[config.mk]
export PLATFORM = asap7
export DESIGN_NAME = led_message_scroller
export DESIGN_NICKNAME = d
export VERILOG_FILES = /design/src/rtl/led_pkg.sv /design/src/rtl/scroll_tick_gen.sv /design/src/rtl/led_message_scroller.sv
export SDC_FILE = /design/constraint.sdc
export NUM_CORES = 1
export LEC_CHECK = 0
export ABC_AREA = 1
export BUFFER_PORTS_ARGS = -buffer_cell BUFx3_ASAP7_75t_R
export CORE_ASPECT_RATIO = 2
export CORE_MARGIN = 0.5
export CORE_UTILIZATION = 63
export CORNER = WC
export DETAILED_ROUTE_END_ITERATION = 8
export PLACE_DENSITY = 0.82
export SYNTH_ARGS = -nofsm -noshare
export SYNTH_HDL_FRONTEND = slang
export SYNTH_HIERARCHICAL = 1
export SYNTH_MINIMUM_KEEP_SIZE = 0
export SYNTH_SLANG_ARGS = --single-unit
[constraint.sdc]
# times in ps, capacitances in fF
create_clock -name clk -period 463 [get_ports clk]
set_input_delay 69.45 -clock clk [delete_from_list [all_inputs] [get_ports clk]]
set_output_delay 69.45 -clock clk [all_outputs]
set_load 3 [all_outputs]
[src/rtl/led_pkg.sv]
`default_nettype none
// ============================================================================
// Module      : led_pkg
// Description : Shared types and constants for the LED message scroller.
// Revision    : 1.0 - initial release
// ============================================================================
package led_pkg;

    localparam int MSG_LEN  = 16;
    localparam int c_CHAR_W = 4;
    localparam int c_PTR_W  = 4;

    typedef logic [c_CHAR_W-1:0] char_t;
    typedef logic [c_PTR_W-1:0]  ptr_t;

    localparam logic [0:0] c_ST_RUN  = 1'b0;
    localparam logic [0:0] c_ST_HOLD = 1'b1;

    typedef enum logic [0:0] {
        ST_RUN  = c_ST_RUN,
        ST_HOLD = c_ST_HOLD
    } state_t;

endpackage
`default_nettype wire

[src/rtl/scroll_tick_gen.sv]
`default_nettype none
// ============================================================================
// Module      : scroll_tick_gen
// Description : Prescaler counting 0..PERIOD-1; tick marks the terminal count.
// Revision    : 1.0 - initial release
// ============================================================================
module scroll_tick_gen #(
    parameter int PERIOD = 50_000_000
) (
    input  logic clk,
    input  logic reset,
    input  logic enable,
    input  logic clear,
    output logic tick
);

    localparam int c_CNT_W = (PERIOD > 2) ? $clog2(PERIOD) : 1;
    localparam logic [c_CNT_W-1:0] c_LAST = c_CNT_W'(PERIOD - 1);
    localparam logic [c_CNT_W-1:0] c_ONE  = c_CNT_W'(1);

    logic [c_CNT_W-1:0] r_count;

    // Count holds its value while disabled so a paused scroll resumes mid-period.
    always_ff @(posedge clk) begin
        if (reset || clear) begin
            r_count <= '0;
        end else if (enable) begin
            if (r_count == c_LAST) begin
                r_count <= '0;
            end else begin
                r_count <= r_count + c_ONE;
            end
        end
    end

    assign tick = enable && (r_count == c_LAST);

endmodule
`default_nettype wire

[src/rtl/led_message_scroller.sv]
`default_nettype none
// ============================================================================
// Module      : led_message_scroller
// Description : Scrolls a four-character window over a 16-entry message store.
// Revision    : 1.0 - initial release
// ============================================================================
module led_message_scroller #(
    parameter int SCROLL_PERIOD = 50_000_000,
    parameter int MSG_LEN       = led_pkg::MSG_LEN
) (
    input  logic       clk,
    input  logic       reset,
    input  logic       pause,
    input  logic       restart,
    input  logic       load_valid,
    input  logic [3:0] load_addr,
    input  logic [3:0] load_data,
    output logic       load_ready,
    output logic [3:0] char3,
    output logic [3:0] char2,
    output logic [3:0] char1,
    output logic [3:0] char0,
    output logic       step_pulse
);

    import led_pkg::*;

    state_t r_state;
    state_t w_state_next;
    ptr_t   r_ptr;
    logic   r_step;
    logic   w_tick;
    logic   w_advance;
    logic   w_wr_en;
    ptr_t   w_idx1;
    ptr_t   w_idx2;
    ptr_t   w_idx3;
    char_t  r_msg [MSG_LEN];

    always_ff @(posedge clk) begin
        if (reset) begin
            r_state <= ST_RUN;
        end else begin
            r_state <= w_state_next;
        end
    end

    always_comb begin
        w_state_next = r_state;
        case (r_state)
            ST_RUN:  if (pause)  w_state_next = ST_HOLD;
            ST_HOLD: if (!pause) w_state_next = ST_RUN;
            default: w_state_next = ST_RUN;
        endcase
    end

    scroll_tick_gen #(
        .PERIOD (SCROLL_PERIOD)
    ) u_tick (
        .clk    (clk),
        .reset  (reset),
        .enable (r_state == ST_RUN),
        .clear  (restart),
        .tick   (w_tick)
    );

    // A restart wins over a terminal count on the same edge.
    assign w_advance = w_tick && !restart;

    always_ff @(posedge clk) begin
        if (reset) begin
            r_ptr  <= '0;
            r_step <= 1'b0;
        end else begin
            r_step <= w_advance;
            if (restart) begin
                r_ptr <= '0;
            end else if (w_advance) begin
                r_ptr <= r_ptr + ptr_t'(1);
            end
        end
    end

    assign load_ready = (r_state == ST_HOLD) && !reset;
    assign w_wr_en    = load_valid && load_ready;

    generate
        for (genvar gi = 0; gi < MSG_LEN; gi++) begin : g_msg
            always_ff @(posedge clk) begin
                if (reset) begin
                    r_msg[gi] <= char_t'(gi);
                end else if (w_wr_en && (load_addr == ptr_t'(gi))) begin
                    r_msg[gi] <= load_data;
                end
            end
        end
    endgenerate

    assign w_idx1 = r_ptr + ptr_t'(1);
    assign w_idx2 = r_ptr + ptr_t'(2);
    assign w_idx3 = r_ptr + ptr_t'(3);

    assign char3      = r_msg[r_ptr];
    assign char2      = r_msg[w_idx1];
    assign char1      = r_msg[w_idx2];
    assign char0      = r_msg[w_idx3];
    assign step_pulse = r_step;

endmodule
`default_nettype wire

* After elaboration in Yosys (flattened, before gate mapping)
Memory sizes are Yosys's and may differ from the RTL's. A register that Yosys moved wholly into a read port is not among the register bits.
Index checks and enable logic that the tools add are counted.
** Operators by class
- Bitwise logic cells :: 17
- Equality and inequality tests :: 16
- Add/subtract/negate cells :: 4
- Muxes and demuxes :: 70
- Reduce and logical (&&, ||, !) cells :: 25
** Operator list (number)
- 2-to-1 mux 4 bit :: 18
- 2-to-1 mux 1 bit :: 51
- equality test 4 bit, second input constant :: 8
- adder 26 x 1 -> 26 bit, second input constant :: 1
- equality test 26 bit, second input constant :: 1
- 2-to-1 mux 26 bit :: 1
- logical AND 1 bit :: 20
- equality test 4 x 3 -> 1 bit, second input constant :: 4
- OR 1 bit :: 16
- adder 4 x 2 -> 4 bit, second input constant :: 2
- equality test 4 x 2 -> 1 bit, second input constant :: 2
- adder 4 x 1 -> 4 bit, second input constant :: 1
- equality test 4 x 1 -> 1 bit, second input constant :: 1
- zero test 4 bit :: 1
- zero test 1 bit :: 2
- OR reduction 2 bit :: 1
- logical OR 1 bit :: 1
- NOT 1 bit :: 1
** Storage, ports and cells
- Flip-flop bits (word level) :: 32
- RAM bits :: 64
- Output and inout bits :: 18
- Bits of input ports :: 13
- Memories kept :: 1
** Memory list
- r_msg :: depth 16, bits a word 4, rd ports 4, clocked after Yosys merged registers in 1, write ports 16, RTL line led_message_scroller.sv:38 : char_t r_msg [MSG_LEN];

* Depth between registers and ports, before layout
Gate-level depths: netlist of run 1.
- Word-level depth :: 8
- Gate-level depth with buffers :: 9
- Mapped depth without buffers :: 8

* Modules after synthesis
The synthesis of run 1 kept the hierarchy.
** By module, submodules not included
- led_message_scroller :: area each 90.775 um^2, seq. area each 21.578 um^2, cells an instance 764, instances 1
- scroll_tick_gen :: area each 27.250 um^2, seq. area each 7.582 um^2, cells an instance 225, instances 1

* Least setup slack after synthesis of run 1
No wires, ideal clock.
- Path kind :: reg2out
- Start point :: register r_ptr[0]
- End point :: output port char2[0]
- Stages on the path, launching flop included :: 8
- Buffers on the path :: 1
- Arrival :: 333.6 ps
- Path slack :: 59.9 ps
- Cell sequence :: DFFHQNx1 BUFx6f NOR2x2 XOR2x2 INVx6 AOI21x1 OAI21x1 NAND2x2
** On the way
- Cells in the longest elaborated chain, start to end :: 2
** RTL lines
- start, declared :: RTL line led_message_scroller.sv:30 : ptr_t r_ptr;
- start signal, assigned :: RTL line led_message_scroller.sv:79 : r_ptr <= r_ptr + ptr_t'(1);
- adder 4 x 1 -> 4 bit :: RTL line led_message_scroller.sv:99 : assign w_idx1 = r_ptr + ptr_t'(1);
- memory (16 x 4 bit)
- end, declared :: RTL line led_message_scroller.sv:20 : output logic [3:0] char2,
No other way between the ends.

* Worst setup path after layout of run 1
- Start point :: register r_ptr[0]
- End point :: output port char0[3]
** On the way
- Cells in the longest elaborated chain, start to end :: 2
** RTL lines
- adder 4 x 2 -> 4 bit :: RTL line led_message_scroller.sv:101 : assign w_idx3 = r_ptr + ptr_t'(3);
- memory (16 x 4 bit)
- end, declared :: RTL line led_message_scroller.sv:22 : output logic [3:0] char0,
No other way between the ends.

==> results of run 1 <==
[routing by layer]
metal | track usage, % | wire, microns
M7 | 0 | 0
M6 | 0 | 0
M5 | 7.83 | 193
M4 | 1.55 | 101
M3 | 39.7 | 1680
M2 | 25.8 | 797
[sequential cells by signal, indices dropped and copies added (netlist names), named ones only]
name and flops:
r_msg 64, r_state 1, step_pulse 1, u_tick/r_count 26
r_ptr 4
[worst paths after layout]
check,slack [ps],depth (start not counted),endpoint
hold reg to reg,92,1,r_msg[5][0]
setup reg to reg,27,6,r_msg[14][0]
hold / removal,8,3,r_msg[15][1]
setup / recovery,-113,8,char0[3]
[tightest hold or removal path, cell delays in order]
cell     delay, ps
BUFx3           30
OAI22x1         18
INVx1           12
[cells by family (layout without fill, tap and decap cells)]
| kind of cell | Yosys count | in the layout |
|---|---|---|
| buffers and inverters | 151 | 231 |
| and+or+nand+nor | 375 | 375 |
| DFF | 100 | 100 |
| xor gates and xnor gates | 11 | 11 |
| AOI/OAI and AO/OA | 352 | 352 |
[power groups by stage]
stage / combinational (mW) / sequential [mW] / clock [mW]
2_1_floorplan: 0.0195 / 0.211 / 0
3_3_place_gp: 0.0247 / 0.211 / 0
6_report: 0.0255 / 0.202 / 0.118
4_1_cts: 0.0252 / 0.202 / 0.118
5_1_grt: 0.0264 / 0.202 / 0.123
3_5_place_dp: 0.0248 / 0.211 / 0
[through the flow]
step | util, % | cells | TNS, ps
finish | 72.1 | 1211 | -1545
global placement | 67.9 | 1167 | -53.9
detailed placement | 67.9 | 1167 | -75.5
floorplan | - | 989 | 0
global route | 72.1 | 1211 | -1759
CTS | 71.2 | 1206 | -1480
[what timing repair did]
item | CTS | global route
endpoints found under the hold margin | 1 | 1
gates resized for setup | 57 | 23
pin swaps | 25 | 16
endpoints found under the setup margin | 16 | 16
setup buffers | 16 | 3
gates cloned | 6 | 1
hold buffers | 1 | 1
[final cells by class]
class                           instances  area (sq um)  share of cell area [%]
Timing Repair inverter                  1         0.190                   0.143
Tap cell                              142          4.14                    3.12
Clock inverter                          5         0.700                   0.527
Timing Repair Buffer                  114          13.1                    9.87
Sequential cell                       100          29.2                    22.0
Multi-Input combinational cell        738          79.4                    59.7
Inverter                              100          4.86                    3.65
Clock buffer                           11          1.33                   0.998
[layout by cell type (no fill, tap or decap), types with 6 or more instances in the layout]
cell type and n:
AND2x2 22, AND3x1 28, AND4x1 6, AO21x1 36, AOI21x1 112, AOI22x1 17
BUFx12f 12, BUFx2 36, BUFx3 37, BUFx4 9, BUFx6f 22, DFFHQNx1 98
INVx1 89, NAND2x1 88, NAND2x2 16, NAND3x1 13, NOR2x1 168, NOR2x2 12
NOR3x1 7, OA21x2 24, OAI21x1 133, OAI22x1 19, XOR2x2 8
==> impl_metrics.json, run 1 <==
{
  "max_stage_delay_ps": 134,
  "ys_ff_latch": 100,
  "synth_area_sq_um": 118,
  "leakagePower_nw": 2000,
  "n_fill_cell": 967,
  "p_per_area_nw_per_um2": 2600,
  "seq_area_frac_synth_pct": 24.7,
  "internal-power_mw": 0.255,
  "viasPerCell": 7.20,
  "first_iter_violations": 117,
  "place_hpwl_microns": 2250,
  "power.switching_mw": 0.0887,
  "avgSynthCellArea_sq_um": 0.119,
  "crit_start": "r_ptr[0]",
  "crit_type": "reg -> out",
  "cp_slowest_cell": "DFFHQNx3",
  "first_global_vias": 8287,
  "setup_viol": 16,
  "core_area_sq_um": 184,
  "start_util_pct": 64.1,
  "row_count": 71,
  "hp-start": "load_data[1]",
  "worst_pin_slew_ps": 208,
  "pin_count": 31,
  "die_x_microns": 10.7,
  "place_area_sq_um": 125,
  "synth_nets": 1002,
  "maxSlewHeadroom_pct": 34.8,
  "worst_slack_ps": -113,
  "synth_comb_area_leader": "compound AO/OA/AOI/OAI gates",
  "yosysMostFrequentCell": "NOR2x1",
  "area_growth_pct": 12.6,
  "synth_top_area_share_pct": 24.7,
  "cts_buffers": 9,
  "switching_share_pct": 25.7,
  "grt_max_degree": 26,
  "synth-simple-area-share_pct": 30.8,
  "synth.distinct_cells": 41,
  "start_kind": "register",
  "synth-compound-area-share_pct": 34.7,
  "dieArea_sq_um": 217,
  "hold_viol_final": 0,
  "p_clk_share_pct": 34.1,
  "post_drt_wl_per_cell_microns": 2.29,
  "finalNetCount": 1077,
  "yosys.area_share.xor_xnor_pct": 1.49,
  "cts_sinks": 100,
  "period_share_pct": 124,
  "grt_pass1_wl_microns": 4200,
  "synth-async-reset-ratio_pct": 0,
  "place.gp.congestion": 0.628,
  "rsz0062_at_grt": "yes",
  "holdWs_ps": 7.83,
  "yosys-top-cells-count": "NOR2x1, OAI21x1, AOI21x1",
  "violations": "negative setup slack",
  "drc": 0,
  "max_freq_mhz": 1730,
  "die_y_microns": 20.4,
  "clkTransAtPathRegs_ps": 44,
  "clockBufferDepth": 2,
  "hp-class": "in -> reg",
  "fin_total_pwr_mw": 0.346,
  "portBuffers": 30,
  "design_area_sq_um": 133,
  "antenna_cells": 0,
  "yosys-top-cells-area": "DFFHQNx1, OAI21x1, NOR2x1",
  "cp.required_ps": 394,
  "path_delay_family": "flip-flops",
  "yosys_most_used_dff": "DFFHQNx1",
  "routed-via-count": 8723,
  "min_period_ps": 576,
  "routed_wl_microns": 2770,
  "worstPathCellList": "BUFx6f -> NAND2x2 -> AND2x2 -> XNOR2x2 -> INVx3 -> OAI21x1 -> NAND2x2 -> BUFx6f",
  "clk_latency_ps": 99,
  "ir_drop_mv": 1.67,
  "layout-drive-gt1-share_pct": 23.0,
  "dp_slack_ps": -10.6,
  "synth_area_leader_cell": "DFFHQNx1",
  "seq_power_share_pct": 58.5,
  "skew_ps": 8.33,
  "comb_power_share_pct": 7.4,
  "cp.arrival_ps": 507,
  "cp-end-kind": "primary output",
  "cts_tree": "built",
  "yosysWarnings": 33,
  "drtPass1Iterations": 4,
  "finalMaxSlewViolations": 0,
  "crit_buf_inv": 3,
  "path_max_fanout": 5,
  "antenna_left": 0,
  "synth_fa_ha_area_share_pct": 0,
  "status": "finished with violations",
  "netlist_instances": 989,
  "r2r_start": "r_state",
  "gr-total-overflow": 0,
  "cap_violations": 0,
  "grt_use_total_pct": 15.8,
  "clockRootBuffer": "BUFx4",
  "htree_levels": 3
}
No activity file was read; power rests on OpenSTA's default activity.
==> inputs of run 2 (changes only) <==
PLACE_DENSITY = 0.84   (was 0.82)
==> impl_metrics.json, run 2 (synthesis results as in run 1) <==
{
  "status": "finished with violations",
  "violations": "negative setup slack",
  "first_iter_violations": 117,
  "cts_buffers": 9,
  "clk_latency_ps": 100,
  "cts_tree": "built",
  "final_cell_mix": "NOR2x1, OAI21x1, AOI21x1",
  "dieArea_sq_um": 217,
  "gr-total-overflow": 0,
  "drtPass1Iterations": 4,
  "dp_slack_ps": -3.80,
  "area_growth_pct": 12.1,
  "antenna_cells": 0,
  "setup_viol": 16,
  "die_y_microns": 20.4,
  "finalMaxSlewViolations": 0,
  "top_register": "r_msg",
  "max_stage_delay_ps": 120,
  "cp-end-kind": "primary output",
  "cap_violations": 0,
  "worstPathCellList": "BUFx12f -> XOR2x2 -> BUFx12f -> OAI21x1 -> AOI21x1 -> OAI21x1 -> NAND2x2 -> BUFx6f",
  "clkTransAtPathRegs_ps": 46,
  "worst_pin_slew_ps": 199,
  "antenna_left": 0,
  "die_x_microns": 10.7,
  "grt_use_total_pct": 15.4,
  "setup_tns_ps": -1479,
  "drc": 0,
  "post_drt_wl_per_cell_microns": 2.29,
  "top_regs": "r_msg x64, u_tick/r_count x26, r_ptr x4",
  "layout-drive-gt1-share_pct": 22.5,
  "place.gp.congestion": 0.627,
  "layout.cells.non_filler": 1209,
  "htree_levels": 3,
  "hold_viol_final": 0,
  "first_global_vias": 8022,
  "rsz0062_at_grt": "yes",
  "cts_sinks": 100,
  "clockBufferDepth": 2,
  "hp-class": "in -> reg",
  "worst_slack_ps": -113,
  "cp.required_ps": 394,
  "cp.arrival_ps": 507,
  "finalNetCount": 1075,
  "n_fill_cell": 958,
  "pin_count": 31,
  "dp.cells": 1165,
  "maxSlewHeadroom_pct": 37.7,
  "cp_slowest_cell": "DFFHQNx3",
  "core_area_sq_um": 184,
  "crit_type": "reg -> out",
  "portBuffers": 30,
  "viasPerCell": 7.18,
  "largest_reg_flops": 64,
  "routed-via-count": 8682,
  "path_max_fanout": 16,
  "grt_max_degree": 29,
  "min_period_ps": 576,
  "routed_wl_microns": 2770,
  "row_count": 71,
  "clockRootBuffer": "BUFx4",
  "holdWs_ps": 6.75,
  "p_per_area_nw_per_um2": 2670,
  "skew_ps": 7.11,
  "fin_total_pwr_mw": 0.353,
  "start_kind": "register",
  "final_common_cell": "NOR2x1",
  "period_share_pct": 124,
  "start_util_pct": 64.1,
  "max_freq_mhz": 1740,
  "ir_drop_mv": 1.80,
  "leakagePower_nw": 1980,
  "place_hpwl_microns": 2230,
  "grt_pass1_wl_microns": 4050
}
## run 2: cell count changes in the layout (fill, tap and decap cells not counted), moves of 2 or more
cell / change
NOR2x1: +5
BUFx3: -2
BUFx6f: +2
INVx6: -2
BUFx12f: -2
NOR2x2: -5
## run 2: critical path, delay by kind of cell (launching register included)
family | cells | cell delay [ps]
xor gates and xnor gates | 1 | 63
DFF | 1 | 120
AOI/OAI and AO/OA | 3 | 81
buffers and inverters | 3 | 109
and+or+nand+nor | 1 | 23
## run 2: final cells by class
cell class | instances | area, sq um | area share (%)
Clock buffer | 12 | 1.63 | 1.23
Clock inverter | 4 | 0.335 | 0.253
Inverter | 100 | 4.87 | 3.68
Multi-Input combinational cell | 738 | 79.1 | 59.8
Sequential cell | 100 | 29.2 | 22.1
Tap cell | 142 | 4.14 | 3.13
Timing Repair Buffer | 112 | 12.9 | 9.74
Timing Repair inverter | 1 | 0.0875 | 0.0661
## run 2: path summary, 6_finish.rpt
path	from	endpoint	slack, ps	cells after the start
setup / recovery	r_ptr[0]	char2[0]	-113	8
hold / removal	load_data[0]	r_msg[15][0]	7	3
setup reg to reg	u_tick/r_count[5]	u_tick/r_count[14]	27	7
hold reg to reg	r_msg[5][0]	r_msg[5][0]	95	1
## run 2: power breakdown
group / internal (mW) / total, mW / switching (mW)
logic: 0.00745 / 0.0259 / 0.0168
clock network: 0.0566 / 0.125 / 0.0685
registers: 0.201 / 0.202 / 0.00133
total: 0.265 / 0.353 / 0.0866
## run 2: per-layer routing
layer	track usage, %	routed length, microns
M2	25.4	799
M3	38.4	1680
M4	1.70	103
M5	7.28	181
M6	0	0
M7	0	0
## run 2: repair_timing
item | in CTS | in global routing
gates resized for setup | 23 | 40
gates cloned | 3 | 2
endpoints found under the setup margin | 16 | 16
setup buffers | 2 | 18
hold buffers | 2 | 2
hold endpoints to repair | 2 | 2
pin swaps | 7 | 21
## run 2: per-stage QoR
step / utilization (%) / instance area [sq um]
CTS: 69.8 / 129
global placement: 67.9 / 125
detailed placement: 67.9 / 125
global route: 71.8 / 132
floorplan: - / 118
finish: 71.8 / 132
